This design was run with a modified .lib file in place of the original IHP SG13G2 PDK's. Gate delays, capacitances and power were changed (see the excerpt below), so these are not the results of the original IHP SG13G2. The PDK's .lef, .gds and wire RC files are unchanged.

**src/rtl/multi_port_queue_if.sv**
```systemverilog
// Handshake bundle for multi_port_queue.
// The producer/consumer side uses the master modport and the queue uses the slave modport.
interface multi_port_queue_if #(
  parameter int ENQ_N = 2,
  parameter int DEQ_N = 2,
  parameter int WIDTH = 32
);
  logic [ENQ_N-1:0] enq_valid;
  logic [WIDTH-1:0] enq_data [ENQ_N];
  logic             enq_ready;
  logic [DEQ_N-1:0] deq_valid;
  logic [WIDTH-1:0] deq_data [DEQ_N];
  logic [DEQ_N-1:0] deq_pop;

  modport master (
    output enq_valid, enq_data, deq_pop,
    input  enq_ready, deq_valid, deq_data
  );

  modport slave (
    input  enq_valid, enq_data, deq_pop,
    output enq_ready, deq_valid, deq_data
  );
endinterface

```
**src/rtl/multi_port_queue.sv**
```systemverilog
// Multi-lane circular queue: ENQ_N compacting enqueue lanes, DEQ_N dequeue lanes.
// Enqueue is all-or-nothing against the pre-dequeue free space; the element count
// alone decides full/empty, so head/tail equality is never ambiguous.
// Optional peak-occupancy register enabled by macro MULTI_PORT_QUEUE_WATERMARK_EN;
// without it max_count reads 0.
module multi_port_queue #(
  parameter int DEPTH_BITS = 4,
  parameter int ENQ_N      = 2,
  parameter int DEQ_N      = 2,
  parameter int WIDTH      = 32
) (
  input  logic                  clk,
  input  logic                  rst,
  input  logic                  flush,
  multi_port_queue_if.slave     q,
  output logic [DEPTH_BITS:0]   freespace,
  output logic [DEPTH_BITS:0]   elemcount,
  output logic [DEPTH_BITS:0]   max_count
);

  localparam int DEPTH    = 1 << DEPTH_BITS;
  localparam int CNT_W    = DEPTH_BITS + 1;
  localparam int LANE_MAX = (ENQ_N > DEQ_N) ? ENQ_N : DEQ_N;
  localparam int PC_W     = $clog2(LANE_MAX) + 1;

  logic [WIDTH-1:0]      mem [DEPTH];
  logic [DEPTH_BITS-1:0] head_ptr;
  logic [DEPTH_BITS-1:0] tail_ptr;
  logic [CNT_W-1:0]      count;
  logic [CNT_W-1:0]      count_next;
  logic [CNT_W-1:0]      n_enq_ext;
  logic [CNT_W-1:0]      n_enq_acc;
  logic [CNT_W-1:0]      n_deq;
  logic [PC_W-1:0]       n_enq;
  logic [PC_W-1:0]       enq_acc;
  logic [PC_W-1:0]       pop_run;
  logic [PC_W-1:0]       enq_off [ENQ_N];
  logic                  pop_chain;
  logic                  accept;
  logic                  wr_en;

  // Compaction: each valid lane's slot offset is the number of valid lanes below it.
  always_comb begin
    enq_acc = '0;
    for (int i = 0; i < ENQ_N; i++) begin
      enq_off[i] = enq_acc;
      if (q.enq_valid[i]) enq_acc = enq_acc + PC_W'(1);
    end
    n_enq = enq_acc;
  end

  // Pop run length: consecutive ones from lane 0; anything above the first zero is ignored.
  always_comb begin
    pop_chain = 1'b1;
    pop_run   = '0;
    for (int j = 0; j < DEQ_N; j++) begin
      pop_chain = pop_chain & q.deq_pop[j];
      if (pop_chain) pop_run = pop_run + PC_W'(1);
    end
  end

  // Acceptance and next-count arithmetic; a same-cycle pop never creates room for a push.
  always_comb begin
    n_enq_ext  = CNT_W'(n_enq);
    accept     = (n_enq_ext <= freespace);
    wr_en      = rst & accept & ~flush;
    n_enq_acc  = accept ? n_enq_ext : '0;
    n_deq      = (CNT_W'(pop_run) > count) ? count : CNT_W'(pop_run);
    count_next = flush ? '0 : (count + n_enq_acc - n_deq);
  end

  // Read side: lane j shows the j-th oldest entry, valid only while it exists.
  always_comb begin
    q.deq_valid = '0;
    for (int j = 0; j < DEQ_N; j++) begin
      q.deq_valid[j] = (count > CNT_W'(j));
      q.deq_data[j]  = mem[tail_ptr + DEPTH_BITS'(j)];
    end
  end

  assign q.enq_ready = accept;
  assign freespace   = CNT_W'(DEPTH) - count;
  assign elemcount   = count;

  // Storage writes; contents are don't-care until written so there is no reset here.
  always_ff @(posedge clk) begin
    if (wr_en) begin
      for (int i = 0; i < ENQ_N; i++) begin
        if (q.enq_valid[i]) mem[head_ptr + DEPTH_BITS'(enq_off[i])] <= q.enq_data[i];
      end
    end
  end

  // Pointer and count state; flush keeps head and drops everything behind it.
  always_ff @(posedge clk or negedge rst) begin
    if (!rst) begin
      head_ptr <= '0;
      tail_ptr <= '0;
      count    <= '0;
    end else if (flush) begin
      tail_ptr <= head_ptr;
      count    <= '0;
    end else begin
      head_ptr <= head_ptr + DEPTH_BITS'(n_enq_acc);
      tail_ptr <= tail_ptr + DEPTH_BITS'(n_deq);
      count    <= count_next;
    end
  end

`ifdef MULTI_PORT_QUEUE_WATERMARK_EN
  logic [CNT_W-1:0] peak_q;

  // Peak occupancy tracks count_next in the same edge; only reset clears it.
  always_ff @(posedge clk or negedge rst) begin
    if (!rst) begin
      peak_q <= '0;
    end else if (count_next > peak_q) begin
      peak_q <= count_next;
    end
  end

  assign max_count = peak_q;
`else
  assign max_count = '0;
`endif

endmodule

```
**src/flat_wrapper.sv**
```systemverilog
// flat-port wrapper written by rule: the top's interface ports become plain ports
module multi_port_queue_flat 
#(
  parameter int DEPTH_BITS = 4,
  parameter int ENQ_N      = 2,
  parameter int DEQ_N      = 2,
  parameter int WIDTH      = 32
)
  (clk, rst, flush, freespace, elemcount, max_count, q_enq_valid, q_enq_data, q_deq_pop, q_enq_ready, q_deq_valid, q_deq_data);
  multi_port_queue_if #(.ENQ_N(ENQ_N), .DEQ_N(DEQ_N), .WIDTH(WIDTH)) q_i ();
  input  logic clk;
  input  logic rst;
  input  logic flush;
  output logic [DEPTH_BITS:0] freespace;
  output logic [DEPTH_BITS:0] elemcount;
  output logic [DEPTH_BITS:0] max_count;
  input wire logic [$bits(q_i.enq_valid)-1:0] q_enq_valid;
  input wire logic [$bits(q_i.enq_data)-1:0] q_enq_data;
  input wire logic [$bits(q_i.deq_pop)-1:0] q_deq_pop;
  output wire logic [$bits(q_i.enq_ready)-1:0] q_enq_ready;
  output wire logic [$bits(q_i.deq_valid)-1:0] q_deq_valid;
  output wire logic [$bits(q_i.deq_data)-1:0] q_deq_data;
  assign q_i.enq_valid = q_enq_valid;
  assign q_i.enq_data = {>>{q_enq_data}};
  assign q_i.deq_pop = q_deq_pop;
  assign q_enq_ready = q_i.enq_ready;
  assign q_deq_valid = q_i.deq_valid;
  assign q_deq_data = {>>{q_i.deq_data}};
  multi_port_queue #(.DEPTH_BITS(DEPTH_BITS), .ENQ_N(ENQ_N), .DEQ_N(DEQ_N), .WIDTH(WIDTH)) u_core (.clk(clk), .rst(rst), .flush(flush), .q(q_i), .freespace(freespace), .elemcount(elemcount), .max_count(max_count));
endmodule
```
**config.mk**
```make
export PLATFORM = ihp-sg13g2
export DESIGN_NAME = multi_port_queue_flat
export DESIGN_NICKNAME = d
export VERILOG_FILES = /design/src/rtl/multi_port_queue_if.sv /design/src/rtl/multi_port_queue.sv /design/src/flat_wrapper.sv
export SDC_FILE = /design/constraint.sdc
export NUM_CORES = 1
export LEC_CHECK = 0
export BUFFER_PORTS_ARGS = -buffer_cell sg13g2_buf_2
export CAP_MARGIN = 20
export CORE_MARGIN = 17
export CORE_UTILIZATION = 45
export DETAILED_ROUTE_END_ITERATION = 8
export LIB_FILES = /design/modified/sg13g2_stdcell_typ_1p20V_25C.lib
export PLACE_DENSITY = 0.59
export SYNTH_ARGS = -nofsm -noshare
export SYNTH_HDL_FRONTEND = slang
export SYNTH_SLANG_ARGS = --single-unit
```
**constraint.sdc**
```tcl
create_clock -name clk -period 2.6 [get_ports clk]
set_input_delay 0.78 -clock clk [delete_from_list [all_inputs] [get_ports clk]]
set_output_delay 0.78 -clock clk [all_outputs]
set_load 0.05 [all_outputs]
```
**ihp-sg13g2_excerpts/config.mk**
```make
# Excerpt of ihp-sg13g2/config.mk
# A value set with ?= is a default, which the design's own settings replace.
export DONT_USE_CELLS += \
sg13g2_lgcp_1 \
sg13g2_sighold \
sg13g2_slgcp_1 \
sg13g2_dfrbp_2
export IO_PLACER_V ?= Metal2
export IO_PLACER_H ?= Metal3
export CORE_MARGIN ?= 17.5
export PLACE_DENSITY ?= 0.65
export MIN_ROUTING_LAYER    ?= Metal2
export MAX_ROUTING_LAYER    ?= Metal5
```
**ihp-sg13g2_excerpts/tech.lef**
```lef
# Excerpt of ihp-sg13g2/lef/sg13g2_tech.lef
LAYER Metal1
  TYPE ROUTING ;
  DIRECTION HORIZONTAL ;
  PITCH 0.42 ;
  WIDTH 0.16 ;
END Metal1
LAYER Metal2
  TYPE ROUTING ;
  DIRECTION VERTICAL ;
  PITCH 0.48 ;
  WIDTH 0.20 ;
END Metal2
LAYER Metal3
  TYPE ROUTING ;
  DIRECTION HORIZONTAL ;
  PITCH 0.42 ;
  WIDTH 0.20 ;
END Metal3
LAYER Metal4
  TYPE ROUTING ;
  DIRECTION VERTICAL ;
  PITCH 0.48 ;
  WIDTH 0.20 ;
END Metal4
LAYER Metal5
  TYPE ROUTING ;
  DIRECTION HORIZONTAL ;
  PITCH 0.42 ;
  WIDTH 0.20 ;
END Metal5
# Excerpt of ihp-sg13g2/lef/sg13g2_stdcell.lef
SITE CoreSite
  CLASS CORE ;
  SIZE 0.48 BY 3.78 ;
END CoreSite
```
**ihp-sg13g2_excerpts/setRC.tcl**
```tcl
# Excerpt of ihp-sg13g2/setRC.tcl
# Resistance in kohm and capacitance in pF, per um of wire. Final timing uses extracted values instead.
set_layer_rc -layer Metal2 -resistance 2.53519E-03 -capacitance 1.69121E-04
set_layer_rc -layer Metal3 -resistance 1.54329E-03 -capacitance 1.82832E-04
set_layer_rc -layer Metal4 -resistance 6.31424E-04 -capacitance 1.66454E-04
set_layer_rc -layer Metal5 -resistance 6.84051E-04 -capacitance 8.57431E-05
set_wire_rc -signal -resistance 2.07259E-03 -capacitance 1.73072E-04
set_wire_rc -clock -resistance 2.48603E-03 -capacitance 1.44812E-04
```
**ihp-sg13g2_excerpts/modified/cells.lib**
```liberty
/* modified .lib: these are not the original PDK's values */
/* An excerpt, not the whole library; the values are the modified ones that the flow read. Cells:
   for some kinds of gate, the type with the most total area after synthesis (run 1). Some cells of
   the worst setup path after layout (run 1) are included. Some of that path's arcs have their delay
   table, with only the index points near the path's slews and loads. Where several tables fit an
   arc's edges, the slowest sets its delay; tables that set no delay on this path are left out.
   Further tables are examples, with their first few index points only. Everything else is left out.
   */
/* /design/modified/sg13g2_stdcell_typ_1p20V_25C.lib (modified) */
library (sg13g2_stdcell_typ_1p20V_25C) {
  delay_model : table_lookup;
  capacitive_load_unit (1,pf);
  leakage_power_unit : "1pW";
  time_unit : "1ns";
  voltage_unit : "1V";
  nom_voltage : 1.2;
  power_lut_template (POWER_7x7ds1) {
    variable_1 : input_transition_time;
    variable_2 : total_output_net_capacitance;
  }
  lu_table_template (TIMING_DELAY_7x7ds1) {
    variable_1 : input_net_transition;
    variable_2 : total_output_net_capacitance;
  }
  power_lut_template (passive_POWER_7x1ds1) {
    variable_1 : input_transition_time;
  }
  cell (sg13g2_a21oi_1) {
    area : 9.072;
    cell_leakage_power : 90.4368;
    pin (Y) {
      direction : "output";
      function : "!((A1*A2)+B1)";
      max_capacitance : 0.3;
      timing () {
        related_pin : "A1";
        timing_sense : negative_unate;
        timing_type : combinational;
        cell_rise (TIMING_DELAY_7x7ds1) {
          index_1 ("0.0186, 0.0966, 0.174");
          index_2 ("0.001, 0.0234, 0.039");
          values ( \
            "0.032368, 0.123305, 0.185428", \
            "0.050127, 0.145702, 0.208117", \
            "0.0598483, 0.164532, 0.227741" \
          );
        }
      }
      internal_power () {
        related_pin : "B1";
        rise_power (POWER_7x7ds1) {
          index_1 ("0.0186, 0.0966");
          index_2 ("0.001, 0.0234, 0.039");
          values ( \
            "0.00244731, 0.00293559, 0.00289055", \
            "0.00238244, 0.00266401, 0.00271643" \
          );
        }
      }
    }
    pin (A1) {
      direction : "input";
      capacitance : 0.00232072;
      rise_capacitance : 0.00229916;
      fall_capacitance : 0.00234228;
    }
    pin (A2) {
      direction : "input";
      capacitance : 0.00234811;
      rise_capacitance : 0.00238378;
      fall_capacitance : 0.00231243;
    }
    pin (B1) {
      direction : "input";
      capacitance : 0.00221628;
      rise_capacitance : 0.00227058;
      fall_capacitance : 0.002162;
    }
  }
  cell (sg13g2_and4_1) {
    area : 14.5152;
    cell_leakage_power : 226.344;
    pin (X) {
      direction : "output";
      function : "(A*B*C*D)";
      max_capacitance : 0.3;
      timing () {
        related_pin : "A";
        timing_sense : positive_unate;
        timing_type : combinational;
        cell_rise (TIMING_DELAY_7x7ds1) {
          index_1 ("0.0186, 0.0966, 0.174");
          index_2 ("0.001, 0.0234, 0.039");
          values ( \
            "0.100129, 0.173052, 0.213152", \
            "0.126597, 0.200123, 0.240152", \
            "0.148214, 0.222548, 0.262843" \
          );
        }
      }
    }
    pin (A) {
      direction : "input";
      capacitance : 0.00191951;
      rise_capacitance : 0.00190868;
      fall_capacitance : 0.00193034;
    }
    pin (B) {
      direction : "input";
      capacitance : 0.00202159;
      rise_capacitance : 0.00204951;
      fall_capacitance : 0.00199366;
    }
    pin (C) {
      direction : "input";
      capacitance : 0.00201786;
      rise_capacitance : 0.00205333;
      fall_capacitance : 0.0019824;
    }
    pin (D) {
      direction : "input";
      capacitance : 0.00202431;
      rise_capacitance : 0.00206742;
      fall_capacitance : 0.0019812;
    }
  }
  cell (sg13g2_buf_1) {
    area : 7.2576;
    cell_leakage_power : 159.96;
    pin (X) {
      direction : "output";
      function : "A";
      max_capacitance : 0.3;
      timing () {
        related_pin : "A";
        timing_sense : positive_unate;
        timing_type : combinational;
        cell_rise (TIMING_DELAY_7x7ds1) {
          index_1 ("0.0186, 0.0966, 0.174, 0.3294");
          index_2 ("0.001, 0.0234, 0.039, 0.0648, 0.108, 0.18");
          values ( \
            "0.0397607, 0.092252, 0.127113, 0.184655, 0.280775, 0.440974", \
            "0.0663794, 0.119382, 0.1543, 0.211752, 0.308019, 0.468141", \
            "0.0830304, 0.136623, 0.171474, 0.229023, 0.325162, 0.485526", \
            "0.106326, 0.162163, 0.196949, 0.254238, 0.350263, 0.510472" \
          );
        }
      }
    }
    pin (A) {
      direction : "input";
      capacitance : 0.00269343;
      rise_capacitance : 0.00272835;
      fall_capacitance : 0.00265852;
    }
  }
  cell (sg13g2_buf_2) {
    area : 9.072;
    pin (X) {
      direction : "output";
      function : "A";
      max_capacitance : 0.6;
      timing () {
        related_pin : "A";
        timing_sense : positive_unate;
        timing_type : combinational;
        cell_fall (TIMING_DELAY_7x7ds1) {
          index_1 ("0.0186, 0.0966");
          index_2 ("0.0468, 0.078");
          values ( \
            "0.0980544, 0.126165", \
            "0.128119, 0.156298" \
          );
        }
      }
    }
    pin (A) {
      direction : "input";
      capacitance : 0.00311692;
      rise_capacitance : 0.00316897;
      fall_capacitance : 0.00306487;
    }
  }
  cell (sg13g2_dfrbpq_1) {
    area : 48.9888;
    cell_leakage_power : 382.887;
    pin (Q) {
      direction : "output";
      function : "IQ";
      max_capacitance : 0.3;
      timing () {
        related_pin : "CLK";
        timing_sense : non_unate;
        timing_type : rising_edge;
        cell_rise (TIMING_DELAY_7x7ds1) {
          index_1 ("0.0186, 0.0966");
          index_2 ("0.039, 0.0648");
          values ( \
            "0.166869, 0.212147", \
            "0.190974, 0.236027" \
          );
        }
      }
    }
    pin (CLK) {
      direction : "input";
      capacitance : 0.00274198;
      rise_capacitance : 0.00293966;
      fall_capacitance : 0.00251136;
      internal_power () {
        rise_power (passive_POWER_7x1ds1) {
          index_1 ("0.0186, 0.0966");
          values ( \
            "0.0124829, 0.0120464" \
          );
        }
      }
    }
    pin (D) {
      direction : "input";
      capacitance : 0.00140542;
      rise_capacitance : 0.00139543;
      fall_capacitance : 0.00141542;
    }
    pin (RESET_B) {
      direction : "input";
      capacitance : 0.00503579;
      rise_capacitance : 0.00504562;
      fall_capacitance : 0.0050276;
    }
    ff (IQ,IQN) {
      clear : "RESET_B'";
      clocked_on : "CLK";
      next_state : "D";
    }
  }
  cell (sg13g2_inv_1) {
    area : 5.4432;
    cell_leakage_power : 68.0435;
    pin (Y) {
      direction : "output";
      function : "!(A)";
      max_capacitance : 0.3;
      timing () {
        related_pin : "A";
        timing_sense : negative_unate;
        timing_type : combinational;
        cell_rise (TIMING_DELAY_7x7ds1) {
          index_1 ("0.0186, 0.0966");
          index_2 ("0.001, 0.0234, 0.039");
          values ( \
            "0.0117219, 0.0483912, 0.0730381", \
            "0.022705, 0.072606, 0.0982349" \
          );
        }
      }
    }
    pin (A) {
      direction : "input";
      capacitance : 0.0031542;
      rise_capacitance : 0.00321112;
      fall_capacitance : 0.00309728;
    }
  }
  cell (sg13g2_mux4_1) {
    area : 38.1024;
    cell_leakage_power : 623.067;
    pin (X) {
      direction : "output";
      function : "(A0*(!S0*!S1))+(A1*(S0*!S1))+(A2*(!S0*S1))+(A3*(S0*S1))";
      max_capacitance : 0.3;
      timing () {
        related_pin : "A3";
        timing_sense : positive_unate;
        timing_type : combinational;
        cell_fall (TIMING_DELAY_7x7ds1) {
          index_1 ("0.0186, 0.0966");
          index_2 ("0.001, 0.0234");
          values ( \
            "0.115003, 0.169236", \
            "0.135493, 0.189631" \
          );
        }
      }
      timing () {
        related_pin : "S0";
        timing_sense : negative_unate;
        timing_type : combinational;
        when : "(A2 * !A3 * S1)";
        cell_fall (TIMING_DELAY_7x7ds1) {
          index_1 ("0.174, 0.3294");
          index_2 ("0.001, 0.0234");
          values ( \
            "0.173989, 0.228068", \
            "0.198888, 0.252839" \
          );
        }
      }
      internal_power () {
        related_pin : "S1";
        rise_power (POWER_7x7ds1) {
          index_1 ("0.0186, 0.0966, 0.174");
          index_2 ("0.001, 0.0234");
          values ( \
            "0.0104854, 0.0109073", \
            "0.0108991, 0.0114101", \
            "0.0112826, 0.011669" \
          );
        }
      }
    }
    pin (A0) {
      direction : "input";
      capacitance : 0.00258763;
      rise_capacitance : 0.00262807;
      fall_capacitance : 0.0025472;
    }
    pin (A1) {
      direction : "input";
      capacitance : 0.00256656;
      rise_capacitance : 0.00260451;
      fall_capacitance : 0.00252861;
    }
    pin (A2) {
      direction : "input";
      capacitance : 0.00258638;
      rise_capacitance : 0.0026252;
      fall_capacitance : 0.00254755;
    }
    pin (A3) {
      direction : "input";
      capacitance : 0.00264381;
      rise_capacitance : 0.00268155;
      fall_capacitance : 0.00260606;
    }
    pin (S0) {
      direction : "input";
      capacitance : 0.00767137;
      rise_capacitance : 0.00914251;
      fall_capacitance : 0.00620022;
    }
    pin (S1) {
      direction : "input";
      capacitance : 0.00466679;
      rise_capacitance : 0.00471817;
      fall_capacitance : 0.0046154;
    }
  }
  cell (sg13g2_nand2_1) {
    area : 7.2576;
    cell_leakage_power : 90.9951;
    pin (Y) {
      direction : "output";
      function : "!(A*B)";
      max_capacitance : 0.3;
      timing () {
        related_pin : "A";
        timing_sense : negative_unate;
        timing_type : combinational;
        cell_rise (TIMING_DELAY_7x7ds1) {
          index_1 ("0.0186, 0.0966, 0.174");
          index_2 ("0.001, 0.0234");
          values ( \
            "0.0147667, 0.0564592", \
            "0.0284086, 0.0841834", \
            "0.0352165, 0.10615" \
          );
        }
      }
    }
    pin (A) {
      direction : "input";
      capacitance : 0.00314566;
      rise_capacitance : 0.00319113;
      fall_capacitance : 0.0031002;
    }
    pin (B) {
      direction : "input";
      capacitance : 0.00324615;
      rise_capacitance : 0.00337467;
      fall_capacitance : 0.00311762;
    }
  }
  cell (sg13g2_nor2_1) {
    area : 7.2576;
    cell_leakage_power : 87.8989;
    pin (Y) {
      direction : "output";
      function : "!(A+B)";
      max_capacitance : 0.3;
      timing () {
        related_pin : "A";
        timing_sense : negative_unate;
        timing_type : combinational;
        cell_rise (TIMING_DELAY_7x7ds1) {
          index_1 ("0.0186, 0.0966, 0.174");
          index_2 ("0.001, 0.0234");
          values ( \
            "0.0385921, 0.159084", \
            "0.0603618, 0.187717", \
            "0.0721906, 0.2127" \
          );
        }
      }
    }
    pin (A) {
      direction : "input";
      capacitance : 0.00346638;
      rise_capacitance : 0.00343389;
      fall_capacitance : 0.00349887;
    }
    pin (B) {
      direction : "input";
      capacitance : 0.00332773;
      rise_capacitance : 0.00341176;
      fall_capacitance : 0.00324369;
    }
  }
  cell (sg13g2_o21ai_1) {
    area : 9.072;
    cell_leakage_power : 167.165;
    pin (Y) {
      direction : "output";
      function : "!((A1+A2)*B1)";
      max_capacitance : 0.3;
      timing () {
        related_pin : "A1";
        timing_sense : negative_unate;
        timing_type : combinational;
        cell_rise (TIMING_DELAY_7x7ds1) {
          index_1 ("0.0186, 0.0966");
          index_2 ("0.001, 0.0234");
          values ( \
            "0.0414417, 0.138649", \
            "0.0591159, 0.15874" \
          );
        }
      }
    }
    pin (A1) {
      direction : "input";
      capacitance : 0.00279839;
      rise_capacitance : 0.00287527;
      fall_capacitance : 0.0027215;
    }
    pin (A2) {
      direction : "input";
      capacitance : 0.0027727;
      rise_capacitance : 0.00292786;
      fall_capacitance : 0.00261754;
    }
    pin (B1) {
      direction : "input";
      capacitance : 0.00266399;
      rise_capacitance : 0.00273868;
      fall_capacitance : 0.0025893;
    }
  }
  cell (sg13g2_or2_1) {
    area : 9.072;
    cell_leakage_power : 189.577;
    pin (X) {
      direction : "output";
      function : "(A+B)";
      max_capacitance : 0.3;
      timing () {
        related_pin : "A";
        timing_sense : positive_unate;
        timing_type : combinational;
        cell_rise (TIMING_DELAY_7x7ds1) {
          index_1 ("0.0186, 0.0966, 0.174");
          index_2 ("0.001, 0.0234");
          values ( \
            "0.0298744, 0.0648407", \
            "0.0495711, 0.0848148", \
            "0.0622734, 0.0979779" \
          );
        }
      }
    }
    pin (A) {
      direction : "input";
      capacitance : 0.0025675;
      rise_capacitance : 0.00255767;
      fall_capacitance : 0.00257732;
    }
    pin (B) {
      direction : "input";
      capacitance : 0.002389;
      rise_capacitance : 0.00244292;
      fall_capacitance : 0.00233508;
    }
  }
  cell (sg13g2_tiehi) {
    area : 7.2576;
    cell_leakage_power : 68.518;
    pin (L_HI) {
      direction : "output";
      function : "1";
    }
  }
  cell (sg13g2_xnor2_1) {
    area : 14.5152;
    cell_leakage_power : 245.406;
    pin (Y) {
      direction : "output";
      function : "!(A^B)";
      max_capacitance : 0.3;
      timing () {
        related_pin : "A";
        timing_sense : non_unate;
        timing_type : combinational;
        cell_rise (TIMING_DELAY_7x7ds1) {
          index_1 ("0.0186, 0.0966");
          index_2 ("0.001, 0.0234");
          values ( \
            "0.0473246, 0.162181", \
            "0.0712859, 0.190167" \
          );
        }
      }
    }
    pin (A) {
      direction : "input";
      capacitance : 0.004385;
      rise_capacitance : 0.00441088;
      fall_capacitance : 0.00435911;
    }
    pin (B) {
      direction : "input";
      capacitance : 0.00396888;
      rise_capacitance : 0.0039855;
      fall_capacitance : 0.00395227;
    }
  }
}
```
# results with the modified .lib
[The excerpt's cells in the synthesized netlist (run 1)]
Instances and area
  dfrbpq_1: number 525, total area 25719.1 um^2
  mux4_1: number 294, total area 11202.1 um^2
  a21oi_1: number 313, total area 2839.5 um^2
  o21ai_1: number 256, total area 2322.4 um^2
  nand2_1: number 247, total area 1792.6 um^2
  buf_1: number 222, total area 1611.2 um^2
  nor2_1: number 185, total area 1342.7 um^2
  inv_1: number 168, total area 914.5 um^2
  buf_2: number 86, total area 780.2 um^2
  and4_1: number 19, total area 275.8 um^2
  xnor2_1: number 14, total area 203.2 um^2
  or2_1: number 11, total area 99.8 um^2
  tiehi: number 1, total area 7.3 um^2
  types not in the excerpt (25): number 879, total area 12327.8 um^2
  all cells: number 3220, total area 61438.1 um^2

[Slew, load and delay along the final worst setup path (run 1)]
With extracted wires. A load is pins plus wire; the timer also models wire resistance, so a delay can differ from the table's value at that load.
Launch
  path type: flip-flop to output port
  launch clock arrival: 0.2794 ns
Arcs
  dfrbpq_1: pins CLK -> Q, edge in and out rise -> rise, input wire delay 0.0000 ns, input transition 0.0197 ns, fanout 5, load 0.0411 pF, arc delay 0.1697 ns, output arrival 0.4492 ns
  buf_2: pins A -> X, edge in and out rise -> rise, input wire delay 0.0021 ns, input transition 0.1078 ns, fanout 7, load 0.0626 pF, arc delay 0.1517 ns, output arrival 0.6030 ns
  buf_1: pins A -> X, edge in and out rise -> rise, input wire delay 0.0016 ns, input transition 0.1074 ns, fanout 3, load 0.0194 pF, arc delay 0.1122 ns, output arrival 0.7168 ns
  buf_1: pins A -> X, edge in and out rise -> rise, input wire delay 0.0004 ns, input transition 0.0700 ns, fanout 8, load 0.0765 pF, arc delay 0.2259 ns, output arrival 0.9432 ns
  buf_1: pins A -> X, edge in and out rise -> rise, input wire delay 0.0056 ns, input transition 0.2512 ns, fanout 8, load 0.0732 pF, arc delay 0.2598 ns, output arrival 1.2085 ns
  mux4_1: pins S0 -> X, edge in and out rise -> fall, input wire delay 0.0008 ns, input transition 0.2414 ns, fanout 1, load 0.0067 pF, arc delay 0.1985 ns, output arrival 1.4079 ns
  mux4_1: pins A3 -> X, edge in and out fall -> fall, input wire delay 0.0001 ns, input transition 0.0344 ns, fanout 1, load 0.0066 pF, arc delay 0.1328 ns, output arrival 1.5407 ns
  buf_2: pins A -> X, edge in and out fall -> fall, input wire delay 0.0001 ns, input transition 0.0360 ns, fanout 1, load 0.0578 pF, arc delay 0.1138 ns, output arrival 1.6546 ns
End of the path
  arrival: 1.6560 ns
  required time: 1.8200 ns
  path slack: 0.1640 ns

# results with the modified .lib
==> out/qor.csv, run 1 <==
metric;value;unit
yosys.area.top_type;sg13g2_dfrbpq_1;
finalHoldViolations;0;
tap-cell-count;0;
criticalPathCategory;flip-flop to output port;
routed_wirelength;163000;um
placed_cells;3995;
largest_net_degree_at_the_start_of_global_routing;17;
port_buffers;147;
dpl_cell_area;65800;um^2
first_global_vias;27858;
num-fill-cells;7468;
routabilityCongestion;0.488;
clk_path_buf_depth;3;
average_detailed_routed_wire_length_per_instance;39.7;um
yosysSeqAreaShare;41.9;%
grt-ovfl-total;0;
synthCells;3220;
clock_tree.root_cell;sg13g2_buf_16;
core.rowCount;97;
cts_sinks;525;
hpwl;123000;um
kind_of_launch_point_of_the_worst_setup_path;flip-flop;
chipHeight;404;um
cts_resized;0;
report.final.setup_viol;0;
drt_first_iter_violations;1978;
maxSlewViolCount;0;
power_switching_share;24.6;%
hold_slack;181;ps
crit_path_cell_trace;buf_2 -> buf_1 -> buf_1 -> buf_1 -> mux4_1 -> mux4_1 -> buf_2;
clk_latency;290;ps
final_cell_count_no_fill;4098;
clkTransAtPathRegs;20;ps
worst-endpoint-arrival;1660;ps
outcome;complete, but fails checks;
routed_vias;27823;
cp_max_fo;8;
synth.area.top_cells;sg13g2_dfrbpq_1 42%, sg13g2_mux4_1 18%, sg13g2_mux2_1 6.6%, sg13g2_a21oi_1 4.6%, sg13g2_a22oi_1 3.9%;
yosysWarningCount;1;
drv_fanout;1;
worst_path_dominant_cell_family;buffers and inverters;
post-route-cell-area;70300;um^2
syn2layout_area_growth;14.3;%
grt_setup_unrepaired;no;
critPathCaptureType;output port;
crit_required;1820;ps
power.sequential.fraction;35.4;%
relSlewSlack;65.9;%
violations;fanout limit;
layout.area.seq;25700;um^2
power.net_switching;0.0138;W
grt.total_usage;12.6;%
htree_levels;4;
max_clock_freq;0.411;GHz
insertedDiodeCount;0;
drive_gt1_share;8.81;%
clock_skew;7.52;ps
cts_made_buffers;83;
tightest_slew;854;ps
peak_supply_drop;0.0206;V
ys_dominant_reg_cell;sg13g2_dfrbpq_1;
synth_cell_types;38;
die-width;404;um
post_cts_hold_buffer_count;0;
antenna_violations_before_repair;0;
nNetsFinal;4156;
slowest_library_cell_on_the_worst_path;sg13g2_buf_1;
pwr-share-comb;40.5;%
synth_top_area_share;41.9;%
power_leakage;5260;nW
power_per_cell_area;800;nW/um^2
number_of_violations_of_the_max_capacitance_limit;0;
final_period_utilization;93.7;%
viasPerCell;6.79;
critical-path-top-cell-by-count;sg13g2_buf_1;
clock_power_share;24.1;%
final_routed_drc_violation_total;0;
number_of_i_o_pins;153;
final_common_cell;sg13g2_dfrbpq_1;
internal_power;0.0424;W
tritoncts;built;
worstPathBufferInverterCount;5;
timing.critical_path.slowest_cell_delay;260;ps
drt.antenna.violating_nets;0;
fin_tns_setup;0;ps
synth.ff_latch_count;525;
holdCritPathClass;flip-flop to flip-flop;
area_of_the_multi_input_gates;29600;um^2
synth_area;61400;um^2
layout.cells.most_common_list;525 x sg13g2_dfrbpq_1, 512 x sg13g2_tiehi, 446 x sg13g2_buf_1, 313 x sg13g2_a21oi_1, 294 x sg13g2_mux4_1;
final_min_period;2440;ps
grt_first_pass_wirelength;232000;um
core_region_area;135000;um^2
postSynthAreaPerCell;19.1;um^2
die_area;163000;um^2
floorplan.initialDensity;45.4;%
dr.pass1.iters;6;
metrics by stage:
stage	util, %	setup slack (ps)	power, W
CTS	51.9	87.7	0.0561
global route	51.9	20.2	0.0580
finish	51.9	164	0.0562
floorplan	-	508	0.0371
detailed placement	48.6	223	0.0425
global placement	48.6	231	0.0423
worst register-to-register path, stage by stage (launching register included):
cell and delay [ps]:
sg13g2_dfrbpq_1 140, sg13g2_buf_1 120, sg13g2_nor3_2 180, sg13g2_nand2b_1 80
sg13g2_a22oi_1 60, sg13g2_buf_2 110, sg13g2_buf_1 140, sg13g2_nor3_1 310
sg13g2_buf_1 260, sg13g2_buf_1 240, sg13g2_mux2_1 140, sg13g2_nor2_1 50
sg13g2_a21oi_1 30
sequential cells by signal, indices dropped and copies added (netlist names):
signal	count
u_core.mem	512
u_core.head_ptr	4
u_core.elemcount	5
u_core.tail_ptr	4
layer usage:
layer	routed length [um]	track usage, %
Metal5	1040	0.260
Metal4	7270	0.593
Metal3	76800	21.6
Metal2	77600	28.7
power groups by stage:
stage / Sequential, W / Clock, W / Combinational [W]
6_report: 0.0199 / 0.0135 / 0.0228
5_1_grt: 0.0202 / 0.0138 / 0.0240
4_1_cts: 0.0198 / 0.0135 / 0.0227
2_1_floorplan: 0.0191 / 0 / 0.0180
3_3_place_gp: 0.0198 / 0 / 0.0225
3_5_place_dp: 0.0199 / 0 / 0.0226
path summary, 6_finish.rpt:
kind	from	to	slack (ps)	depth (start not counted)
max	u_core.tail_ptr[1]	q_deq_data[53]	160	7
min	u_core.mem[3][10]	u_core.mem[3][10]	180	2
max reg2reg	u_core.elemcount[1]	u_core.mem[5][26]	670	12
min reg2reg	u_core.mem[3][10]	u_core.mem[3][10]	180	2
max in group asynchronous	rst	u_core.tail_ptr[2]	1720	2
min in group asynchronous	rst	u_core.elemcount[4]	670	1
Yosys cell counts (23+ instances only):
cell and number:
sg13g2_dfrbpq_1 525, sg13g2_a21oi_1 313, sg13g2_mux4_1 294, sg13g2_o21ai_1 256, sg13g2_nand2_1 247, sg13g2_mux2_1 223
sg13g2_buf_1 222, sg13g2_a22oi_1 221, sg13g2_nor2_1 185, sg13g2_inv_1 168, sg13g2_nor2b_1 111, sg13g2_buf_2 86
sg13g2_nand3_1 78, sg13g2_buf_8 57, sg13g2_buf_4 53, sg13g2_and2_1 25, sg13g2_a221oi_1 23
logic make-up (layout without fill, tap and decap cells):
group,count (synthesis),count (layout),share of synthesized area [%]
muxes,517,517,24.8
and+or+nand+nor,734,734,9.87
buffers and inverters,601,964,9.93
other,2,517,0.0236
AOI/OAI and AO/OA,818,818,13.0
DFF,525,525,41.9
xor gates and xnor gates,23,23,0.543
cell type report:
cell class,count,area share (%)
inverters,168,1.30
tie cells,517,5.34
repair buffers,698,8.31
multi-input cells,2092,42.1
flip-flops and latches,525,36.6
clock buffers,98,6.30
what timing repair did:
action / 4_1_cts / 5_1_grt
endpoints found under the setup margin: 1 / 3
pin swaps: 0 / 1
setup buffers: 3 / 2
Note: power is estimated with default switching activity, not from simulation.
==> run 2: changes to the inputs <==
--- a/config.mk
+++ b/config.mk
@@ -10,6 +10,7 @@
 export CORE_MARGIN = 17
 export CORE_UTILIZATION = 45
 export DETAILED_ROUTE_END_ITERATION = 8
+export GPL_TIMING_DRIVEN = 0
 export LIB_FILES = /design/modified/sg13g2_stdcell_typ_1p20V_25C.lib
 export PLACE_DENSITY = 0.59
 export SYNTH_ARGS = -nofsm -noshare
# results with the modified .lib
==> run 2 against run 1 <==
Compared with the run above: the run still ends with fanout limit unresolved; critical path depth is 8 higher; final area is 4.8% higher; via count is 18% higher; clock-buffer cell count stayed put; total power is 9.2% higher; die area stayed put; sequential cell count stayed put; core utilization is 2.5 points higher; register-to-register slack worse by 470 ps; critical path type is now input pin to flip-flop; largest power group unchanged.
==> out/qor.csv, run 2 (synthesis results as in run 1) <==
metric;value;unit;change
slowest_library_cell_on_the_worst_path;sg13g2_buf_1;;
clock_power_share;22.3;%;-1.8 points
clkTransAtPathRegs;20;ps;about the same
relSlewSlack;76.1;%;+10 points
chipHeight;404;um;unchanged
peak_supply_drop;0.0148;V;-28%
layout.cells.most_common_list;523 x sg13g2_dfrbpq_1, 512 x sg13g2_tiehi, 424 x sg13g2_buf_1, 313 x sg13g2_a21oi_1, 294 x sg13g2_mux4_1;;
power_per_cell_area;833;nW/um^2;+4.1%
viasPerCell;7.74;;+14%
worstSetupStartpoint;rst;;
htree_levels;4;;unchanged
die-width;404;um;unchanged
crit_required;2810;ps;+990 ps
drv_fanout;1;;unchanged
power_leakage;5140;nW;-2.3%
routed_vias;32807;;+18%
dpl_cell_area;68300;um^2;+3.8%
violations;fanout limit;;
final_min_period;2560;ps;+126 ps
outcome;complete, but fails checks;;
holdCritPathClass;flip-flop to flip-flop;;
clk_latency;290;ps;about the same
min_from;u_core.mem[9][2];;
grt_first_pass_wirelength;333000;um;+43%
power_switching_share;27.9;%;+3.3 points
tritoncts;built;;
fin_tns_setup;0;ps;unchanged
cts_sinks;525;;unchanged
clk_path_buf_depth;3;;unchanged
syn2layout_area_growth;19.9;%;
dr.pass1.iters;5;;-1
tightest_slew;599;ps;-255 ps
internal_power;0.0442;W;+4.3%
number_of_violations_of_the_max_capacitance_limit;0;;unchanged
cp_max_fo;8;;unchanged
criticalPathCategory;input pin to flip-flop;;
hpwl;203000;um;+65%
insertedDiodeCount;0;;unchanged
drt_first_iter_violations;4073;;+110%
die_area;163000;um^2;unchanged
power.sequential.fraction;32.5;%;-2.9 points
average_detailed_routed_wire_length_per_instance;61.2;um;+54%
worst-r2r-cell-count;17;;+5
finalHoldViolations;0;;unchanged
report.final.setup_viol;0;;unchanged
min_path_cells;2;;unchanged
core_region_area;135000;um^2;unchanged
port_buffers;82;;-44%
drt.antenna.violating_nets;0;;unchanged
final_common_cell;sg13g2_dfrbpq_1;;
first_global_vias;30305;;+8.8%
clock_tree.root_cell;sg13g2_buf_16;;
timing.critical_path.slowest_cell_delay;320;ps;+60 ps
pwr-share-comb;45.2;%;+4.7 points
drive_gt1_share;12.4;%;+3.6 points
clock_skew;12.2;ps;+4.70 ps
critPathCaptureType;flip-flop;;
tap-cell-count;0;;unchanged
grt.total_usage;20.0;%;+7.3 points
post-route-cell-area;73700;um^2;+4.8%
post-route-util;54.4;%;+2.5 points
worst-endpoint-arrival;2770;ps;+1110 ps
power.net_switching;0.0171;W;+24%
final_period_utilization;98.5;%;+4.8 points
antenna_violations_before_repair;2;;+2
final_routed_drc_violation_total;0;;unchanged
post-route-worst-setup-slack;38.4;ps;-126 ps
critical-path-top-cell-by-count;sg13g2_buf_1;;
place_ws;-815;ps;-1040 ps
floorplan.initialDensity;45.4;%;unchanged
cts_made_buffers;83;;unchanged
largest_net_degree_at_the_start_of_global_routing;17;;unchanged
startpoint_of_the_lowest_slack_register_to_register_path;u_core.elemcount[0];;
num-fill-cells;7290;;-2.4%
routed_wirelength;260000;um;+60%
number_of_i_o_pins;153;;unchanged
max_clock_freq;0.390;GHz;-4.9%
kind_of_launch_point_of_the_worst_setup_path;input pin;;
largest_reg_flops;512;;unchanged
maxSlewViolCount;0;;unchanged
nNetsFinal;4297;;+3.4%
grt-ovfl-total;0;;unchanged
routabilityCongestion;0.541;;+11%
core.rowCount;97;;unchanged
crit_path_cell_trace;buf_2 -> buf_1 -> nand2b_1 -> buf_1 -> nor2_2 -> buf_8 -> buf_1 -> and4_1 -> buf_8 -> buf_16 -> buf_1 -> buf_8 -> buf_1 -> nand2_1 -> o21ai_1;;
post_cts.repair.setup_buffers;0;;-3
[run 2: changes by cell type in the layout (fill, tap and decap cells not counted), moves of 10 or more]
cell / delta
sg13g2_buf_2: -10
sg13g2_buf_4: +84
sg13g2_buf_16: +15
sg13g2_buf_8: +74
sg13g2_buf_1: -22
[run 2: timing repair]
item,in CTS,in global routing
cloned,0,0
endpoints found under the setup margin,64,57
resized for setup,192,44
hold buffers,0,0
pin swaps,0,1
[run 2: per-layer routing]
metal   global-route usage, %  wire (um)  up-vias
Metal5                   1.70       7760        -
Metal4                   4.34      31700      359
Metal3                   34.0     121000     2614
Metal2                   40.6      99300    15937
Metal1                      -          -    13897
[run 2: area by class of cell]
class | instances | area [um^2] | area share [%]
Multi-Input combinational cell | 2092 | 29600 | 40.2
Sequential cell | 525 | 25700 | 34.9
Buffer | 430 | 5370 | 7.29
Clock buffer | 98 | 4420 | 6.01
Timing Repair Buffer | 409 | 3860 | 5.24
Tie cell | 517 | 3750 | 5.09
Inverter | 168 | 914 | 1.24
[run 2: through the flow]
stage | cells | total power (W) | hold WS (ps)
3_5_place_dp | 4144 | 0.0459 | 176
3_3_place_gp | 3817 | 0.0448 | 174
5_1_grt | 4239 | 0.0623 | 188
6_report | 4239 | 0.0614 | 181
2_1_floorplan | 3735 | 0.0371 | 165
4_1_cts | 4239 | 0.0602 | 178
[run 2: path summary, 6_finish.rpt]
check	endpoint	slack (ps)
hold / removal	u_core.mem[9][2]	180
min in group asynchronous	u_core.head_ptr[3]	760
hold reg to reg	u_core.mem[9][2]	180
setup / recovery	u_core.mem[1][30]	40
max in group asynchronous	u_core.elemcount[0]	1760
setup reg to reg	u_core.mem[1][30]	200
[run 2: power by group through the flow]
stage	Sequential [W]	Clock, W	Combinational [W]
after global placement	0.0197	0	0.0250
after floorplan	0.0191	0	0.0180
after global routing	0.0201	0.0138	0.0284
after detailed placement	0.0198	0	0.0261
final	0.0199	0.0137	0.0277
after CTS	0.0198	0.0135	0.0269
[run 2: worst max-delay path, delay by kind of cell]
kind | cells | cell delay (ps)
AND/OR/NAND/NOR | 4 | 470
AO/OA/AOI/OAI | 1 | 30
buffers and inverters | 10 | 1470
==> run 3: changes to the inputs <==
==> constraint.sdc (replaced) <==
create_clock -name clk -period 2.6 [get_ports clk]
set_input_delay 0.52 -clock clk [delete_from_list [all_inputs] [get_ports clk]]
set_output_delay 0.52 -clock clk [all_outputs]
set_load 0.05 [all_outputs]
# results with the modified .lib
==> run 3 against run 2 <==
Compared with the run above: the flow still finishes with violations (fanout limit); final cell count about the same; largest power group unchanged; final area down 0.74%; total power fell by 1.4%; worst hold slack gained 1.6 ps; largest cell class unchanged; combinational power decreased by 3%; via count down 0.21%; fmax decreased by 0.12%; clock skew is essentially flat; sequential cell count unchanged; clock-buffer cell count unchanged; critical path depth is 7 lower.
==> out/qor.csv, run 3 (synthesis results as in run 1) <==
metric;value;unit;change
use_metal2;40.4;%;-0.12 points
final_common_cell;sg13g2_dfrbpq_1;;
grt_first_pass_wirelength;333000;um;about the same
tap-cell-count;0;;unchanged
cts_sinks;525;;unchanged
crit_required;2080;ps;-730 ps
viasPerCell;7.72;;-0.23%
clk_path_buf_depth;3;;unchanged
routed_vias;32738;;-0.21%
final_period_utilization;98.6;%;+0.12 points
metal4WireLength;31500;um;-0.62%
peak_supply_drop;0.0149;V;+0.72%
floorplan.initialDensity;45.4;%;unchanged
cp_max_fo;8;;unchanged
tritoncts;built;;
wl_metal3;121000;um;-0.14%
final_routed_drc_violation_total;0;;unchanged
layout.area.seq;25700;um^2;about the same
largest_reg_flops;512;;unchanged
hpwl;203000;um;unchanged
die-width;404;um;unchanged
max_clock_freq;0.390;GHz;-0.12%
htree_levels;4;;unchanged
power_per_cell_area;828;nW/um^2;-0.63%
port_buffers;82;;unchanged
total_power;0.0605;W;-1.4%
core.rowCount;97;;unchanged
drt.antenna.violating_nets;0;;unchanged
final_min_period;2560;ps;+3.15 ps
grt_setup_unrepaired;yes;;
pwr-share-comb;44.5;%;-0.7 points
outcome;complete, but fails checks;;
wl_metal2;99100;um;-0.19%
holdCritPathClass;flip-flop to flip-flop;;
internal_power;0.0435;W;-1.7%
grt-busiest-layer;Metal2;;
grt.metal4_usage;4.52;%;+0.18 points
grt.total_usage;20.0;%;about the same
layout.cells.most_common_list;524 x sg13g2_dfrbpq_1, 512 x sg13g2_tiehi, 461 x sg13g2_buf_1, 313 x sg13g2_a21oi_1, 294 x sg13g2_mux4_1;;
critPathCaptureType;output port;;
finalHoldViolations;0;;unchanged
report.final.setup_viol;0;;unchanged
power_switching_share;28.1;%;+0.22 points
clock_skew;12.3;ps;+0.121 ps
drive_gt1_share;11.5;%;-0.88 points
maxSlewViolCount;0;;unchanged
chipHeight;404;um;unchanged
power.net_switching;0.0170;W;-0.61%
die_area;163000;um^2;unchanged
routabilityCongestion;0.541;;unchanged
global_route.usage.metal3;34.0;%;about the same
clock_power_share;22.6;%;+0.3 points
criticalPathCategory;flip-flop to output port;;
drt_first_iter_violations;3924;;-3.7%
post-route-cell-area;73100;um^2;-0.74%
clkTransAtPathRegs;20;ps;about the same
grt-ovfl-total;0;;unchanged
worst-endpoint-arrival;2040;ps;-730 ps
core_region_area;135000;um^2;unchanged
tightest_slew;623;ps;+23.4 ps
insertedDiodeCount;0;;unchanged
number_of_violations_of_the_max_capacitance_limit;0;;unchanged
routed_wirelength;259000;um;-0.11%
relSlewSlack;75.2;%;-0.93 points
area_of_the_multi_input_gates;29600;um^2;unchanged
first_global_vias;30319;;+0.046%
dpl_cell_area;68300;um^2;unchanged
kind_of_launch_point_of_the_worst_setup_path;flip-flop;;
clock_tree.root_cell;sg13g2_buf_16;;
power.sequential.fraction;32.9;%;+0.4 points
violations;fanout limit;;
syn2layout_area_growth;19.0;%;
average_detailed_routed_wire_length_per_instance;61.1;um;-0.13%
drv_fanout;1;;unchanged
nNetsFinal;4298;;+0.023%
number_of_i_o_pins;153;;unchanged
clk_latency;290;ps;about the same
cts_made_buffers;83;;unchanged
antenna_violations_before_repair;2;;unchanged
num-fill-cells;7351;;+0.84%
largest_net_degree_at_the_start_of_global_routing;17;;unchanged
power_leakage;5150;nW;about the same
dr.pass1.iters;5;;unchanged
run 3: cell types whose count changed in the layout (fill, tap and decap cells not counted):
cell             delta
sg13g2_buf_2        +2
sg13g2_dfrbpq_1     +1
sg13g2_dfrbpq_2     -1
sg13g2_buf_4        -7
sg13g2_buf_1       +37
sg13g2_buf_8       -31
run 3: path summary, 6_finish.rpt:
kind | from | to | slack [ps] | depth (start not counted)
worst max-delay path | u_core.tail_ptr[0] | q_deq_data[44] | 40 | 8
worst min-delay path | u_core.mem[8][25] | u_core.mem[8][25] | 180 | 2
worst max register to register | u_core.elemcount[0] | u_core.mem[4][19] | 180 | 15
worst min register to register | u_core.mem[8][25] | u_core.mem[8][25] | 180 | 2
max in group asynchronous | rst | u_core.elemcount[0] | 2020 | 2
min in group asynchronous | rst | u_core.head_ptr[3] | 500 | 2
run 3: final cells by class:
| class | instances | area share [%] |
|---|---|---|
| tie | 517 | 5.13 |
| multi-input combinational | 2092 | 40.5 |
| buffer | 431 | 7.17 |
| sequential | 525 | 35.2 |
| timing repair buffer | 409 | 4.71 |
| clock buffer | 98 | 6.05 |
| inverter | 168 | 1.25 |
run 3: through the flow:
step	cells	util [%]	worst slack [ps]	setup TNS, ps	hold slack, ps
detailed placement	4144	50.5	-555	-20180	176
floorplan	3735	-	993	0	165
global placement	3817	48.7	-88.7	-308	174
CTS	4240	54.0	0.0637	0	178
global route	4240	54.0	-15.0	-35.7	188
finish	4240	54.0	35.2	0	183
run 3: metal layers:
layer	part of all wire, %	up-vias
Metal5	3.1	-
Metal4	12	346
Metal3	47	2643
Metal2	38	15847
Metal1	-	13902
run 3: repair_timing:
action                     in CTS  in global routing
setup endpoints to repair      64                 63
hold buffers                    0                  0
gates resized for setup       110                 20
setup buffers                   0                  0
run 3: power groups by stage:
stage                     Combinational, W  Sequential (W)  Clock [W]
after global placement              0.0250          0.0197          0
after floorplan                     0.0180          0.0191          0
after detailed placement            0.0261          0.0198          0
final                               0.0269          0.0199     0.0137
after global routing                0.0276          0.0201     0.0138
after CTS                           0.0264          0.0198     0.0135
run 3: worst max-delay path, stage by stage, from the launching register on:
cell and delay, ps:
sg13g2_dfrbpq_1 230, sg13g2_buf_4 170, sg13g2_buf_2 130, sg13g2_buf_2 210
sg13g2_buf_1 280, sg13g2_buf_4 250, sg13g2_mux4_1 180, sg13g2_mux4_1 180
sg13g2_buf_2 130
